$ cat config.mk
export PLATFORM = ihp-sg13g2
export DESIGN_NAME = alu_ctrl_seq_flat
export DESIGN_NICKNAME = d
export VERILOG_FILES = /design/src/rtl/alu_pkg.sv /design/src/rtl/alu_ctrl_seq_if.sv /design/src/rtl/alu_shift_iter.sv /design/src/rtl/alu_ctrl_seq.sv /design/src/flat_wrapper.sv
export SDC_FILE = /design/constraint.sdc
export NUM_CORES = 1
export LEC_CHECK = 0
export BUFFER_PORTS_ARGS = -buffer_cell sg13g2_buf_1
export CORE_AREA = 20 20 193 196
export DETAILED_ROUTE_END_ITERATION = 10
export DIE_AREA = 0 0 213 216
export PLACE_DENSITY = 0.51
export RECOVER_POWER = 50
export REMOVE_ABC_BUFFERS = 1
export SLEW_MARGIN = 20
export SYNTH_ARGS = -nofsm -noshare
export SYNTH_HDL_FRONTEND = slang
export SYNTH_HIERARCHICAL = 1
export SYNTH_SLANG_ARGS = --single-unit
$ cat constraint.sdc
create_clock -name clk -period 3.1 [get_ports clk]
set_input_delay 0.155 -clock clk [delete_from_list [all_inputs] [get_ports clk]]
set_output_delay 0.155 -clock clk [all_outputs]
set_load 0.01 [all_outputs]
$ cat src/rtl/alu_pkg.sv
`default_nettype none
// ============================================================================
//  Module   : alu_pkg
//  Purpose  : Shared opcode / sub-opcode constants, flag bit positions and
//             enumerated types for the sequential ALU control block.
//  Revision : 1.0  initial release
// ============================================================================
package alu_pkg;

   // Simplified function codes
   localparam logic [4:0] OP_ARITH = 5'b00000;
   localparam logic [4:0] OP_CMP   = 5'b00110;
   localparam logic [4:0] OP_SUBI  = 5'b01000;
   localparam logic [4:0] OP_SHL   = 5'b01001;
   localparam logic [4:0] OP_SHR   = 5'b01010;
   localparam logic [4:0] OP_SAR   = 5'b01011;

   // ALU sub-opcodes, meaningful only with OP_ARITH
   localparam logic [1:0] ALU_ADD = 2'b00;
   localparam logic [1:0] ALU_ADC = 2'b01;
   localparam logic [1:0] ALU_SBB = 2'b10;
   localparam logic [1:0] ALU_SUB = 2'b11;

   // Bit positions inside the {N,Z,C,V} flag vector
   localparam int FLAG_N = 3;
   localparam int FLAG_Z = 2;
   localparam int FLAG_C = 1;
   localparam int FLAG_V = 0;

   // Control FSM states
   typedef enum logic [0:0] {
      ST_IDLE  = 1'b0,
      ST_SHIFT = 1'b1
   } state_t;

   // Iterative shifter direction / fill mode
   typedef enum logic [1:0] {
      SH_LEFT      = 2'b00,
      SH_RIGHT_LOG = 2'b01,
      SH_RIGHT_ARI = 2'b10
   } shift_kind_t;

endpackage : alu_pkg
`default_nettype wire

$ cat src/rtl/alu_ctrl_seq_if.sv
`default_nettype none
// ============================================================================
//  Module   : alu_ctrl_seq_if
//  Purpose  : Request/response bundle between the register-read stage
//             (master) and the sequential ALU (slave).
//  Revision : 1.0  initial release
// ============================================================================
interface alu_ctrl_seq_if #(
   parameter int DATA_W = 16
) ();

   logic              in_valid;
   logic              in_ready;
   logic [4:0]        opcode;
   logic [1:0]        alu_op;
   logic [DATA_W-1:0] a;
   logic [DATA_W-1:0] b;
   logic              out_valid;
   logic [DATA_W-1:0] result;
   logic              wb_en;
   logic              illegal;
   logic [3:0]        flags;

   modport master (
      output in_valid, opcode, alu_op, a, b,
      input  in_ready, out_valid, result, wb_en, illegal, flags
   );

   modport slave (
      input  in_valid, opcode, alu_op, a, b,
      output in_ready, out_valid, result, wb_en, illegal, flags
   );

endinterface : alu_ctrl_seq_if
`default_nettype wire

$ cat src/rtl/alu_shift_iter.sv
`default_nettype none
// ============================================================================
//  Module   : alu_shift_iter
//  Purpose  : One-bit-per-cycle shifter with a down-counter. A start pulse
//             loads source and amount; done flags the cycle whose clock edge
//             performs the final shift, with that shift's result and the bit
//             it pushes out presented combinationally so the owner can
//             register them on the same edge.
//  Revision : 1.0  initial release
// ============================================================================
module alu_shift_iter
   import alu_pkg::*;
#(
   parameter int DATA_W = 16,
   parameter int CNT_W  = $clog2(DATA_W) + 1
) (
   input  wire logic              clk,
   input  wire logic              rst,
   input  wire logic              start,
   input  wire shift_kind_t       kind,
   input  wire logic [DATA_W-1:0] src,
   input  wire logic [CNT_W-1:0]  amount,
   output logic                   done,
   output logic [DATA_W-1:0]      result,
   output logic                   carry
);

   logic [DATA_W-1:0] r_sr;
   logic [CNT_W-1:0]  r_cnt;
   shift_kind_t       r_kind;
   logic [DATA_W-1:0] w_step;
   logic              w_out_bit;

   // One-bit step of the held value and the bit it pushes out
   always_comb begin
      w_step    = {1'b0, r_sr[DATA_W-1:1]};
      w_out_bit = r_sr[0];
      case (r_kind)
         SH_LEFT: begin
            w_step    = {r_sr[DATA_W-2:0], 1'b0};
            w_out_bit = r_sr[DATA_W-1];
         end
         SH_RIGHT_ARI: begin
            w_step    = {r_sr[DATA_W-1], r_sr[DATA_W-1:1]};
            w_out_bit = r_sr[0];
         end
         default: begin
            w_step    = {1'b0, r_sr[DATA_W-1:1]};
            w_out_bit = r_sr[0];
         end
      endcase
   end

   assign done   = (r_cnt == CNT_W'(1));
   assign result = w_step;
   assign carry  = w_out_bit;

   // Load on start, otherwise shift while the counter is non-zero
   always_ff @(posedge clk) begin
      if (rst) begin
         r_sr   <= '0;
         r_cnt  <= '0;
         r_kind <= SH_LEFT;
      end else if (start) begin
         r_sr   <= src;
         r_cnt  <= amount;
         r_kind <= kind;
      end else if (r_cnt != '0) begin
         r_sr   <= w_step;
         r_cnt  <= r_cnt - CNT_W'(1);
      end
   end

endmodule : alu_shift_iter
`default_nettype wire

$ cat src/rtl/alu_ctrl_seq.sv
`default_nettype none
// ============================================================================
//  Module   : alu_ctrl_seq
//  Purpose  : Sequential ALU control: opcode decode, add/subtract datapath,
//             architectural {N,Z,C,V} flag register and an iterative shifter
//             behind a valid/ready request and a one-cycle result pulse.
//  Revision : 1.0  initial release
// ============================================================================
module alu_ctrl_seq
   import alu_pkg::*;
#(
   parameter int         DATA_W   = 16,
   parameter logic [3:0] FLAG_RST = 4'b0000
) (
   input  wire logic     clk,
   input  wire logic     rst,
   alu_ctrl_seq_if.slave bus
);

   localparam int               CNT_W   = $clog2(DATA_W) + 1;
   localparam logic [CNT_W-1:0] C_MAX_K = CNT_W'(DATA_W);

   state_t            r_state;
   state_t            w_state_nxt;
   logic              w_in_ready;
   logic              w_accept;
   logic              w_sh_start;
   logic              w_sh_done;
   logic [DATA_W-1:0] w_sh_result;
   logic              w_sh_carry;

   // Decode outputs
   logic              w_is_add;
   logic              w_is_shift;
   logic              w_inv_b;
   logic              w_cin;
   logic              w_wb;
   logic              w_illegal;
   shift_kind_t       w_kind;

   // Datapath
   logic [DATA_W-1:0] w_b_eff;
   logic [DATA_W:0]   w_sum;
   logic [CNT_W-1:0]  w_k;
   logic [DATA_W-1:0] w_res;
   logic [3:0]        w_flags_nxt;

   // Registered outputs
   logic              r_out_valid;
   logic [DATA_W-1:0] r_result;
   logic              r_wb_en;
   logic              r_illegal;
   logic [3:0]        r_flags;

   assign w_accept   = bus.in_valid & w_in_ready;
   assign w_sh_start = w_accept & w_is_shift & (w_k != '0);

   // Opcode decode into datapath controls
   always_comb begin
      w_is_add   = 1'b0;
      w_is_shift = 1'b0;
      w_inv_b    = 1'b0;
      w_cin      = 1'b0;
      w_wb       = 1'b0;
      w_illegal  = 1'b0;
      w_kind     = SH_LEFT;
      case (bus.opcode)
         OP_ARITH: begin
            w_is_add = 1'b1;
            w_wb     = 1'b1;
            case (bus.alu_op)
               ALU_ADC: w_cin = r_flags[FLAG_C];
               ALU_SBB: begin
                  w_inv_b = 1'b1;
                  w_cin   = r_flags[FLAG_C];
               end
               ALU_SUB: begin
                  w_inv_b = 1'b1;
                  w_cin   = 1'b1;
               end
               default: w_cin = 1'b0;
            endcase
         end
         OP_CMP, OP_SUBI: begin
            w_is_add = 1'b1;
            w_inv_b  = 1'b1;
            w_cin    = 1'b1;
            w_wb     = (bus.opcode == OP_SUBI);
         end
         OP_SHL: begin
            w_is_shift = 1'b1;
            w_wb       = 1'b1;
            w_kind     = SH_LEFT;
         end
         OP_SHR: begin
            w_is_shift = 1'b1;
            w_wb       = 1'b1;
            w_kind     = SH_RIGHT_LOG;
         end
         OP_SAR: begin
            w_is_shift = 1'b1;
            w_wb       = 1'b1;
            w_kind     = SH_RIGHT_ARI;
         end
         default: w_illegal = 1'b1;
      endcase
   end

   // Single-cycle result and flags (arithmetic, zero-length shift, illegal)
   always_comb begin
      w_b_eff     = w_inv_b ? ~bus.b : bus.b;
      w_sum       = {1'b0, bus.a} + {1'b0, w_b_eff} + (DATA_W+1)'(w_cin);
      w_k         = (bus.b[CNT_W-1:0] > C_MAX_K) ? C_MAX_K : bus.b[CNT_W-1:0];
      w_res       = '0;
      w_flags_nxt = r_flags;
      if (w_is_add) begin
         w_res               = w_sum[DATA_W-1:0];
         w_flags_nxt[FLAG_N] = w_sum[DATA_W-1];
         w_flags_nxt[FLAG_Z] = (w_sum[DATA_W-1:0] == '0);
         w_flags_nxt[FLAG_C] = w_sum[DATA_W];
         // Overflow: operands agree in sign but the sum does not
         w_flags_nxt[FLAG_V] = (bus.a[DATA_W-1] == w_b_eff[DATA_W-1]) &&
                               (w_sum[DATA_W-1] != bus.a[DATA_W-1]);
      end else if (w_is_shift) begin
         // Only reached for k=0 registration: value passes, C and V kept
         w_res               = bus.a;
         w_flags_nxt[FLAG_N] = bus.a[DATA_W-1];
         w_flags_nxt[FLAG_Z] = (bus.a == '0);
      end
   end

   // FSM state register
   always_ff @(posedge clk) begin
      if (rst) r_state <= ST_IDLE;
      else     r_state <= w_state_nxt;
   end

   // FSM next-state logic
   always_comb begin
      w_state_nxt = r_state;
      case (r_state)
         ST_IDLE:  if (w_sh_start) w_state_nxt = ST_SHIFT;
         ST_SHIFT: if (w_sh_done)  w_state_nxt = ST_IDLE;
         default:  w_state_nxt = ST_IDLE;
      endcase
   end

   // FSM outputs
   always_comb begin
      w_in_ready = (r_state == ST_IDLE);
   end

   alu_shift_iter #(
      .DATA_W (DATA_W),
      .CNT_W  (CNT_W)
   ) u_shift (
      .clk    (clk),
      .rst    (rst),
      .start  (w_sh_start),
      .kind   (w_kind),
      .src    (bus.a),
      .amount (w_k),
      .done   (w_sh_done),
      .result (w_sh_result),
      .carry  (w_sh_carry)
   );

   // Result / flag registers: single-cycle ops on accept, shifts on done
   always_ff @(posedge clk) begin
      if (rst) begin
         r_out_valid <= 1'b0;
         r_result    <= '0;
         r_wb_en     <= 1'b0;
         r_illegal   <= 1'b0;
         r_flags     <= FLAG_RST;
      end else begin
         r_out_valid <= 1'b0;
         if (w_accept && !w_sh_start) begin
            r_out_valid <= 1'b1;
            r_result    <= w_res;
            r_wb_en     <= w_wb;
            r_illegal   <= w_illegal;
            r_flags     <= w_flags_nxt;
         end else if (w_sh_done) begin
            r_out_valid     <= 1'b1;
            r_result        <= w_sh_result;
            r_wb_en         <= 1'b1;
            r_illegal       <= 1'b0;
            r_flags[FLAG_N] <= w_sh_result[DATA_W-1];
            r_flags[FLAG_Z] <= (w_sh_result == '0);
            r_flags[FLAG_C] <= w_sh_carry;
         end
      end
   end

   assign bus.in_ready  = w_in_ready;
   assign bus.out_valid = r_out_valid;
   assign bus.result    = r_result;
   assign bus.wb_en     = r_wb_en;
   assign bus.illegal   = r_illegal;
   assign bus.flags     = r_flags;

endmodule : alu_ctrl_seq
`default_nettype wire

$ cat src/flat_wrapper.sv
// flat-port wrapper written by rule: the top's interface ports become plain ports
module alu_ctrl_seq_flat import alu_pkg::*;
#(
   parameter int         DATA_W   = 16,
   parameter logic [3:0] FLAG_RST = 4'b0000
)
  (clk, rst, bus_in_valid, bus_opcode, bus_alu_op, bus_a, bus_b, bus_in_ready, bus_out_valid, bus_result, bus_wb_en, bus_illegal, bus_flags);
  alu_ctrl_seq_if #(.DATA_W(DATA_W)) bus_i ();
  input  wire logic clk;
  input  wire logic rst;
  input wire logic [$bits(bus_i.in_valid)-1:0] bus_in_valid;
  input wire logic [$bits(bus_i.opcode)-1:0] bus_opcode;
  input wire logic [$bits(bus_i.alu_op)-1:0] bus_alu_op;
  input wire logic [$bits(bus_i.a)-1:0] bus_a;
  input wire logic [$bits(bus_i.b)-1:0] bus_b;
  output wire logic [$bits(bus_i.in_ready)-1:0] bus_in_ready;
  output wire logic [$bits(bus_i.out_valid)-1:0] bus_out_valid;
  output wire logic [$bits(bus_i.result)-1:0] bus_result;
  output wire logic [$bits(bus_i.wb_en)-1:0] bus_wb_en;
  output wire logic [$bits(bus_i.illegal)-1:0] bus_illegal;
  output wire logic [$bits(bus_i.flags)-1:0] bus_flags;
  assign bus_i.in_valid = bus_in_valid;
  assign bus_i.opcode = bus_opcode;
  assign bus_i.alu_op = bus_alu_op;
  assign bus_i.a = bus_a;
  assign bus_i.b = bus_b;
  assign bus_in_ready = bus_i.in_ready;
  assign bus_out_valid = bus_i.out_valid;
  assign bus_result = bus_i.result;
  assign bus_wb_en = bus_i.wb_en;
  assign bus_illegal = bus_i.illegal;
  assign bus_flags = bus_i.flags;
  alu_ctrl_seq #(.DATA_W(DATA_W), .FLAG_RST(FLAG_RST)) u_core (.clk(clk), .rst(rst), .bus(bus_i));
endmodule
=== Word level (Yosys, flattened, before mapping) ===
Cells that the tools add are included.

* Flip-flop bits (word level): 47
* Input port bits: 42
* Output and inout port bits: 24
* Word-level logic and storage cells: 91

* $add $sub $neg: 3
* Order comparisons: 1
* Eq/ne operators: 14
* Muxes and demuxes: 35
* Bitwise gates (word level): 5
* Reductions and logical operators: 22

{| class="wikitable"
|+ Operators by type and width
! kind !! number
|-
| $mux W16 || 7
|-
| $logic_not A16 Y1 || 3
|-
| $pmux W16 S2 || 1
|-
| $eq A5 B4 Y1 const B || 4
|-
| $add A16 B16 Y17 || 1
|-
| $add A17 B1 Y17 || 1
|-
| $not A16 Y16 || 1
|-
| $mux W5 || 3
|-
| $mux W1 || 13
|-
| $pmux W1 S2 || 5
|-
| $reduce_bool A5 Y1 || 2
|-
| $eq A2 B2 Y1 const B || 3
|-
| $mux W2 || 3
|-
| $mux W3 || 2
|-
| $reduce_and A2 Y1 || 3
|-
| $reduce_or A2 Y1 || 3
|-
| $reduce_or A3 Y1 || 2
|-
| $reduce_or A6 Y1 || 1
|-
| $eq A5 B1 Y1 const B || 1
|-
| $eq A5 B3 Y1 const B || 1
|-
| $gt A5 B5 Y1 const B || 1
|-
| $logic_not A5 Y1 || 1
|-
| $sub A5 B1 Y5 const B || 1
|-
| $pmux W2 S2 || 1
|-
| other kinds (12) || 16
|}

=== Depth between registers and ports, before layout ===
Gate-level depths: netlist (run 1).

* Word-level depth: 11
* Depth in mapped cells: 18
* Depth with buffers taken out: 13

=== Modules after synthesis ===
The synthesis (run 1) kept the hierarchy.

{| class="wikitable"
|+ Modules (own cells, without submodules)
! module !! instances !! cells an instance !! area each (µm²)
|-
| alu_ctrl_seq || 1 || 559 || 6252.2
|-
| alu_shift_iter || 1 || 156 || 2556.4
|}

=== Worst setup path before layout (run 1) ===
No wires, ideal clock.

* Kind: input-to-reg
* Start: in bus_opcode[3]
* End: reg u_core.r_flags[1], in the netlist u_core/bus.flags[1]
* Arrival time: 2.358 ns
* Setup slack: 0.604 ns
* Cell stages on the path: 16
* Path through: buf_4 > or2_1 > a22oi_1 > buf_1 > mux2_1 > nor4_2 > nand4_1 > nor2_2 > a221oi_1 > o21ai_1 > buf_1 > a22oi_1 > nor4_2 > or2_1 > nand3_1 > a221oi_1

* Word-level cells in the longest chain between the ends: 9
* Elaborated cells between the ends (all ways): 25
* Classes of those cells: add/sub (2); eq/ne (6); mux (7); bitwise (2); reduce/logical (8)

{| class="wikitable"
|+ RTL lines
! what !! RTL line !! source
|-
| start, declared || flat_wrapper.sv:12 || <nowiki>input wire logic [$bits(bus_i.opcode)-1:0] bus_opcode;</nowiki>
|-
| parallel branches: the longest is 9 deep, another holds $add A16 B16 Y17 || n/a ||
|-
| end signal, assigned || alu_ctrl_seq.sv:183 || <nowiki>r_flags <= w_flags_nxt;</nowiki>
|-
| end signal, assigned by index || alu_ctrl_seq.sv:189 || <nowiki>r_flags[FLAG_N] <= w_sh_result[DATA_W-1];</nowiki>
|-
| end signal, assigned by index || alu_ctrl_seq.sv:190 || <nowiki>r_flags[FLAG_Z] <= (w_sh_result == '0);</nowiki>
|-
| end, declared || alu_ctrl_seq.sv:53 || <nowiki>logic [3:0] r_flags;</nowiki>
|}

Parallel ways; which one is timed is not known. The select of a mux whose other input is x is not followed.
A chain may end at the register's enable or synchronous reset.

=== Worst setup path in the final report (run 1) ===
* Start: in bus_opcode[1]
* End: reg u_core.r_flags[1], in the netlist u_core/bus.flags[1]

The elaborated chain is that of the path after synthesis.

==> impl_metrics.yaml, run 1 <==
floorplanning:
  die_w_um: 213
  core-area_sq_um: 29400
  start_util_pct: 30.0
  ios: 66
  tap_cells: 0
  die_area_sq_um: 46000
  die_h_um: 216
  num_rows: 45
clocking:
  insertion_delay_ps: 180
  clk_pin_slew_worst_paths_ps: 30
  cts_setup_buffers: 0
  postCtsResizedCells: 0
  clock_path_buffers: 2
  cts_num_sinks: 47
  clockRootBuffer: "buf_8"
  hold_buffers: 0
  cts_tree: "done"
  numCtsBuffers: 9
  htreeDepth: 3
sta:
  maxSlewHeadroom_pct: 68.9
  hold_ws_ps: 245
  min_period_ps: 2670
  hold_viol_final: 0
  drv_slew: 0
  fanout_violations: 0
  finClkSkew_ps: 4.09
  period_share_pct: 86.0
  max_freq_mhz: 375
  worstMarginPinSlew_ps: 780
  rsz0062_at_grt: "false"
  setup_tns_ps: 0
  setup_violations: 0
setup_path:
  path_cells: "buf_1, or2_1, o21ai_1, buf_1, a21oi_1, nor2_1, nand4_1, nor2_2, a221oi_1, o21ai_1, a21oi_1, nor4_2, or2_1, nand3_1, a221oi_1"
  crit_fanout: 7
  regToRegSetupSlack_ps: 660
  critPathArrivalTime_ps: 2710
  cp_num_buf_inv: 2
  critPathCaptureType: "flip-flop"
  critical_path_class: "input pin to flip-flop"
  r2r_cells: 14
  r2r_start: "u_core/bus.flags[1]"
  required_ps: 3140
  start_kind: "input pin"
  crit_path_max_incr_delay_ps: 320
  crit_family: "compound AO/OA/AOI/OAI gates"
  slowest_stage: "o21ai_1"
  r2r-end: "u_core/bus.flags[2]"
power_and_ir_drop:
  p_comb_share_pct: 32.7
  clkPwrFrac_pct: 18.3
  p_int_w: 0.00145
  swShare_pct: 30.3
  ir_worst_vdd_v: 0.00455
  seqPwrFrac_pct: 49.0
  p_leak_nw: 1240
  p_per_area_nw_per_um2: 214
  netSwitchingPower_w: 0.000632
placed_design:
  gp_congestion: 0.492
  port_buffers: 65
  placed_area_sq_um: 9540
  place_hpwl_um: 19500
yosys:
  yosys.area.top_type: "dfrbpq_1"
  synthDominantCellAreaShare_pct: 26.1
  synth_warnings: 5
  ys_seq_elements: 47
  postSynthAreaPerCell_sq_um: 12.3
  synth_area_leaders: "dfrbpq_1 26%, o21ai_1 8.4%, nor2_1 7.7%, a21oi_1 7.5%, xnor2_1 5.8%"
  ys.flop_type: "dfrbpq_1"
  yosysSeqAreaShare_pct: 26.1
  yosys.cell_types.count: 36
  netlist_instances: 715
  syn-cell-area_sq_um: 8810
finish:
  n_antenna_cell: 0
  fin_nets: 881
  final_cell_area_sq_um: 9760
  fillers: 2073
  layout_commonest_cell: "buf_1"
  syn_to_final_growth_pct: 10.8
  final_cell_mix: "130 x buf_1, 93 x nor2_1, 82 x o21ai_1, 73 x a21oi_1"
  drive_gt1_share_pct: 3.82
grt:
  grt_pass1_vias: 5336
  grt_pass1_wl_um: 36700
  grt_max_degree: 9
  antenna_found_initial: 0
  grt.overflow.total: 0
  grt_usage_pct: 6.93
min_path:
  hold_start: "rst"
  hold_depth: 2
  hp-class: "input pin to flip-flop"
  holdPathEnd: "u_core/bus.result[5]"
routing:
  drt-total-wl_um: 23600
  wire_per_inst_um: 28.2
  drt_first_pass_iters: 5
  antenna_left: 0
  vias_per_cell: 6.31
  drc: 0
  vias: 5289
  drt_iter0_markers: 232
outcome:
  status: "completed"
job:
  cap_viol_max_count: 0
[synthesized netlist by cell type (all sizes together), types with 21 or more instances]
cell and instances:
nor3 28, and2 22, dfrbpq 47, nor4 22, nand3b 25, nand3 22
nand2 32, inv 34, o21ai 82, buf 62, nand2b 21, xnor2 35
a21oi 74, nor2 95
[power groups by stage]
stage | logic (W) | clock network, W | registers (W)
after floorplan | 0.000449 | 0 | 0.00102
after global placement | 0.000680 | 0 | 0.00103
after detailed placement | 0.000676 | 0 | 0.00103
after CTS | 0.000680 | 0.000391 | 0.00102
after global routing | 0.000766 | 0.000418 | 0.00103
final | 0.000683 | 0.000381 | 0.00102
[worst register-to-register path: stages (launching register included)]
cell	delay (ps)
dfrbpq_1	240
a21oi_1	120
or2_1	100
a221oi_1	60
nand3b_1	140
a221oi_1	220
buf_1	210
nand2_1	100
a221oi_1	240
xnor2_1	150
nor3_1	130
nand4_1	180
nor4_1	170
nand4_1	160
o21ai_1	100
[state kept, by name, indices dropped and copies added, names as in the netlist]
signal / cells
u_core/u_shift/r_kind: 2
u_core/bus.flags: 4
u_core/bus.wb_en: 1
u_core/u_shift/r_cnt: 5
u_core/bus.result: 16
u_core/bus.illegal: 1
u_core/r_state: 1
u_core/bus.out_valid: 1
u_core/u_shift/r_sr: 16
[area by class of cell]
class	instances	area (sq um)	share of cell area [%]
Tie cell	47	341	3.50
Timing Repair Buffer	130	943	9.67
Clock inverter	1	5.44	0.0558
Inverter	34	185	1.90
Sequential cell	47	2300	23.6
Multi-Input combinational cell	570	5770	59.1
Clock buffer	9	212	2.18
[how the worst max path moves through the flow]
stage	startpoint	endpoint	slack, ps	cells after the start
after floorplan	bus_opcode[2]	u_core/bus.flags[2]	320	13
after global placement	bus_opcode[2]	u_core/bus.flags[1]	340	15
final	bus_opcode[1]	u_core/bus.flags[1]	430	15
after CTS	bus_opcode[2]	u_core/bus.flags[1]	470	15
after global routing	bus_opcode[3]	u_core/bus.flags[1]	200	15
after detailed placement	bus_opcode[1]	u_core/bus.flags[1]	290	15
[per-stage QoR]
stage          cells  utilization [%]  setup WS, ps  total power, W
6_report         838             33.2           434         0.00209
5_1_grt          838             33.2           196         0.00222
3_3_place_gp     828             32.5           338         0.00171
2_1_floorplan    698                -           325         0.00147
3_5_place_dp     828             32.5           286         0.00171
4_1_cts          838             33.2           474         0.00209
[per-layer routing]
metal | wire length (um) | global-route usage, %
Metal2 | 12100 | 17.1
Metal3 | 10700 | 11.1
Metal4 | 763 | 0.123
Metal5 | 37 | 0
[cell families after synthesis]
family                 share of synthesized area [%]
other                                          0.165
multiplexers                                    4.22
AO/OA/AOI/OAI                                   21.4
AND/OR/NAND/NOR                                 33.1
buffers and inverters                           8.22
XOR/XNOR                                        6.76
flip-flops                                      26.1
Note: power is estimated with default switching activity, not from simulation.
==> run 2: changes to the inputs <==
==> constraint.sdc (replaced) <==
create_clock -name clk -period 3.1 [get_ports clk]
set_input_delay 0.62 -clock clk [delete_from_list [all_inputs] [get_ports clk]]
set_output_delay 0.62 -clock clk [all_outputs]
set_load 0.01 [all_outputs]
==> impl_metrics.yaml, run 2 (synthesis gave the netlist of run 1 again) <==
outcome:
  status: "completed"
clocking:
  clk_pin_slew_worst_paths_ps: 30
  insertion_delay_ps: 180
  cts_tree: "done"
  hold_buffers: 0
  cts_num_sinks: 47
  numCtsBuffers: 9
  clock_path_buffers: 2
  htreeDepth: 3
  clockRootBuffer: "buf_8"
grt:
  grt_pass1_vias: 5494
  antenna_found_initial: 0
  grt.overflow.total: 0
  grt_max_degree: 9
  grt_pass1_wl_um: 37400
  grt_usage_pct: 7.05
sta:
  min_period_ps: 2900
  period_share_pct: 93.5
  finClkSkew_ps: 5.82
  setup_violations: 0
  fanout_violations: 0
  max_freq_mhz: 345
  hold_viol_final: 0
  rsz0062_at_grt: "false"
  setup_ws_ps: 202
  maxSlewHeadroom_pct: 73.6
  drv_slew: 0
  worstMarginPinSlew_ps: 662
routing:
  drt_first_pass_iters: 4
  drc: 0
  wire_per_inst_um: 27.2
  metal3_length_um: 10800
  wl_metal2_um: 12600
  vias: 5407
  vias_per_cell: 6.12
  drt_iter0_markers: 306
  routed-wl-metal4_um: 642
  top_layer_used: "Metal5"
  drt-total-wl_um: 24100
  antenna_left: 0
finish:
  syn_to_final_growth_pct: 15.1
  final_cell_mix: "164 x buf_1, 93 x nor2_1, 82 x o21ai_1, 73 x a21oi_1"
  layout_commonest_cell: "buf_1"
  fillers: 2046
  fin_cells: 884
  drive_gt1_share_pct: 4.98
  fin_util_pct: 34.5
  n_antenna_cell: 0
  fin_nets: 927
  final_cell_area_sq_um: 10100
placed_design:
  placed_area_sq_um: 9890
  pre_cts_slack_ps: -4.50
  dp_cells: 871
  gp_congestion: 0.491
  port_buffers: 65
  place_hpwl_um: 20200
floorplanning:
  num_rows: 45
  die_h_um: 216
  ios: 66
  start_util_pct: 30.0
  die_area_sq_um: 46000
  die_w_um: 213
  core-area_sq_um: 29400
  tap_cells: 0
setup_path:
  critPathCaptureType: "flip-flop"
  r2r-end: "u_core/bus.flags[2]"
  crit_fanout: 7
  timing.critical_path.from: "bus_opcode[2]"
  critPathArrivalTime_ps: 2950
  regToRegSetupSlack_ps: 810
  r2r_start: "u_core/bus.flags[1]"
  critical_path_class: "input pin to flip-flop"
  required_ps: 3150
  r2r_cells: 14
  start_kind: "input pin"
min_path:
  holdPathEnd: "u_core/bus.wb_en"
  hold_depth: 2
  hold_start: "u_core/bus.wb_en"
  hp-class: "flip-flop to flip-flop"
job:
  cap_viol_max_count: 0
power_and_ir_drop:
  p_leak_nw: 1220
  p_per_area_nw_per_um2: 208
  ir_worst_vdd_v: 0.00376
## run 2: cell types whose count changed in the layout (fill, tap and decap cells not counted)
| cell | delta |
|---|---|
| buf_4 | +2 |
| buf_2 | +9 |
| buf_1 | +34 |
| buf_8 | +1 |
## run 2: through the flow
| step | total power, W | TNS (ps) | hold slack [ps] |
|---|---|---|---|
| after floorplan | 0.00147 | -897 | 296 |
| after global placement | 0.00173 | 0 | 292 |
| after detailed placement | 0.00173 | -6.05 | 296 |
| after CTS | 0.00211 | 0 | 304 |
| after global routing | 0.00224 | 0 | 319 |
| final | 0.00210 | 0 | 303 |
## run 2: final cells by class
type	instances	area (sq um)	area share [%]
clock buffer	9	212	2.09
clock inverter	1	5.44	0.0537
inverter	34	185	1.83
multi-input combinational	570	5770	56.9
sequential	47	2300	22.7
tie	47	341	3.36
timing repair buffer	176	1320	13.1
## run 2: worst max-delay path by stage
stage               slack (ps)  depth (start not counted)                    end
finish                     200                         18    u_core/bus.flags[2]
detailed placement          -4                         17    u_core/bus.flags[2]
floorplan                 -140                         13    u_core/bus.flags[2]
global route                 2                         16  u_core/bus.result[13]
global placement            30                         17    u_core/bus.flags[2]
CTS                        180                         17    u_core/bus.flags[2]
## run 2: power by group
group	internal, W	switching [W]	total [W]
registers	0.000967	0.0000530	0.00102
clock network	0.000215	0.000166	0.000382
logic	0.000286	0.000416	0.000702
total	0.00147	0.000635	0.00210
## run 2: critical path, cell delays in order
cell and delay [ps]:
buf_1 120, and2_1 120, a22oi_1 60, buf_2 110
buf_1 80, nor2_1 80, buf_1 160, xnor2_1 90
a221oi_1 230, nor2_2 90, a221oi_1 290, o21ai_1 170
buf_1 130, and2_1 90, a22oi_1 90, xnor2_1 180
nand4_1 140, o21ai_1 100
## run 2: repair_timing
action	in CTS	in global routing
setup endpoints to repair	0	4
setup buffers	0	3
resized for setup	0	2
## run 2: metal layers
layer / vias up / global-route usage (%)
Metal1: 2822 / -
Metal2: 2472 / 17.4
Metal3: 108 / 11.3
Metal4: 5 / 0.0757
Metal5: - / 0
==> run 3: changes to the inputs <==
ABC_AREA = 1   (was unset)
CORE_AREA = 20 20 173 176   (was 20 20 193 196)
DIE_AREA = 0 0 193 196   (was 0 0 213 216)
PLACE_DENSITY = 0.52   (was 0.51)
==> impl_metrics.yaml, run 3 <==
outcome:
  status: "completed"
yosys:
  netlist_instances: 568
  synth_area_leaders: "dfrbpq_1 34%, nand2_1 11%, nor2_1 7.8%, a21oi_1 5.9%, o21ai_1 5.7%"
  synthDominantCellAreaShare_pct: 33.5
  netlist_top_cells_count: "107 x nand2_1, 74 x nor2_1, 54 x inv_1"
  yosysSeqAreaShare_pct: 33.5
  yosysMostFrequentCell: "nand2_1"
  synth_warnings: 5
  yosys.cell_types.count: 32
  ys_seq_elements: 47
  syn-cell-area_sq_um: 6870
  yosys.area.top_type: "dfrbpq_1"
  postSynthAreaPerCell_sq_um: 12.1
  ys.flop_type: "dfrbpq_1"
clocking:
  numCtsBuffers: 9
  clk_pin_slew_worst_paths_ps: 30
  clockRootBuffer: "buf_8"
  clock_path_buffers: 2
  htreeDepth: 3
  insertion_delay_ps: 180
  postCtsResizedCells: 0
  hold_buffers: 0
  cts_num_sinks: 47
  cts_tree: "done"
  cts_setup_buffers: 0
floorplanning:
  die_w_um: 193
  die_h_um: 196
  num_rows: 40
  die_area_sq_um: 37800
  ios: 66
  tap_cells: 0
  core-area_sq_um: 23100
  start_util_pct: 29.8
finish:
  drive_gt1_share_pct: 4.71
  n_antenna_cell: 0
  fillers: 1623
  layout_commonest_cell: "nand2_1"
  syn_to_final_growth_pct: 15.6
  fin_nets: 744
  final_cell_mix: "107 x nand2_1, 97 x buf_1, 74 x nor2_1, 55 x inv_1"
setup_path:
  critical_path_class: "input pin to flip-flop"
  critPathArrivalTime_ps: 2850
  r2r-end: "u_core/bus.flags[1]"
  required_ps: 3150
  crit_end: "u_core/bus.flags[1]"
  regToRegSetupSlack_ps: 910
  start_kind: "input pin"
  timing.critical_path.from: "bus_opcode[2]"
  critPathCaptureType: "flip-flop"
  r2r_start: "u_core/bus.flags[1]"
  r2r_cells: 27
  crit_fanout: 8
power_and_ir_drop:
  p_comb_share_pct: 35.7
  ir_worst_vdd_v: 0.00557
  p_per_area_nw_per_um2: 300
  clkPwrFrac_pct: 15.8
  p_leak_nw: 957
  seqPwrFrac_pct: 48.5
  swShare_pct: 32.4
  netSwitchingPower_w: 0.000772
  p_int_w: 0.00161
sta:
  fanout_violations: 0
  hold_viol_final: 0
  finClkSkew_ps: 4.55
  maxSlewHeadroom_pct: 83.5
  period_share_pct: 90.4
  min_period_ps: 2800
  setup_tns_ps: 0
  setup_violations: 0
  max_freq_mhz: 357
  hold_ws_ps: 305
  drv_slew: 0
  setup_ws_ps: 298
  rsz0062_at_grt: "false"
  worstMarginPinSlew_ps: 414
placed_design:
  gp_congestion: 0.544
  port_buffers: 65
  pre_cts_slack_ps: 160
  place_hpwl_um: 14000
grt:
  grt_usage_pct: 5.98
  grt_max_degree: 9
  antenna_found_initial: 0
  grt.overflow.total: 0
  grt_pass1_vias: 4115
  grt_pass1_wl_um: 25900
min_path:
  hp-class: "flip-flop to flip-flop"
routing:
  drt_iter0_markers: 123
  vias_per_cell: 5.69
  antenna_left: 0
  vias: 3989
  drt_first_pass_iters: 4
  drt-total-wl_um: 16700
  wire_per_inst_um: 23.9
  drc: 0
job:
  cap_viol_max_count: 0
run 3: cell types whose count changed after synthesis, moves of 14 or more:
cell	change
buf_1	-37
and2_1	-21
nand2_2	+17
a21oi_1	-28
o21ai_1	-39
or2_1	-14
nor2_1	-19
inv_1	+20
mux2_2	-15
nand3b_1	-17
nand2_1	+76
nor3_1	-16
run 3: layout make-up:
cell class | instances | area (sq um) | share of cell area, %
inverter | 55 | 301 | 3.79
clock buffer | 9 | 212 | 2.67
clock inverter | 1 | 5.44 | 0.0686
tie | 47 | 341 | 4.30
sequential | 47 | 2300 | 29.0
multi-input combinational | 445 | 4070 | 51.3
timing repair buffer | 97 | 704 | 8.87
run 3: how the worst min path moves through the flow:
stage | start | endpoint | slack [ps] | cells after the start
2_1_floorplan | u_core/r_state | u_core/r_state | 290 | 2
3_3_place_gp | u_core/bus.illegal | u_core/bus.illegal | 300 | 2
3_5_place_dp | u_core/bus.result[2] | u_core/bus.result[2] | 290 | 2
4_1_cts | u_core/bus.illegal | u_core/bus.illegal | 310 | 2
5_1_grt | u_core/bus.illegal | u_core/bus.illegal | 330 | 2
6_report | u_core/bus.illegal | u_core/bus.illegal | 300 | 2
run 3: critical path, stage by stage:
cell and delay [ps]:
buf_1 80, inv_2 30, nand3_1 190, nor2b_2 90, nor2_2 60, nand2_2 70
buf_1 280, xnor2_1 190, xnor2_1 170, nand2_2 80, nand2_2 50, nand2_2 50
nand2_2 40, nand2_2 50, nand2_2 50, nand2_2 60, nand2_2 40, nand2_2 70
nand2_2 50, nand3_1 110, nand2_1 70, nand2_2 70, nand2_2 60, nor2_1 50
nor2_2 60, nand2_1 50, a21oi_1 70
run 3: power groups by stage:
stage               Combinational [W]  Sequential [W]  Clock [W]
floorplan                    0.000583         0.00114          0
global placement             0.000843         0.00117          0
detailed placement           0.000846         0.00117          0
CTS                          0.000852         0.00116   0.000389
global route                 0.000959         0.00117   0.000410
finish                       0.000849         0.00115   0.000377
run 3: logic make-up after synthesis:
family	share of synthesized area, %
AND/OR/NAND/NOR	37.6
flip-flops	33.5
XOR/XNOR	6.55
other	0.211
AO/OA/AOI/OAI	15.2
buffers and inverters	6.87
run 3: per-layer routing:
| metal | part of all wire, % | vias up | track usage (%) | wire, um |
|---|---|---|---|---|
| Metal2 | 48 | 1780 | 13.1 | 7990 |
| Metal1 | - | 2123 | - | - |
| Metal5 | 0.018 | - | 0 | 3 |
| Metal3 | 50 | 84 | 10.9 | 8350 |
| Metal4 | 2.2 | 2 | 0.104 | 375 |
run 3: per-stage QoR:
step	instance area (sq um)	total power (W)	instances	util, %
3_5_place_dp	7730	0.00201	691	33.5
5_1_grt	7940	0.00254	701	34.4
3_3_place_gp	7730	0.00201	691	33.5
4_1_cts	7950	0.00240	701	34.4
2_1_floorplan	7020	0.00173	594	-
6_report	7940	0.00238	701	34.4
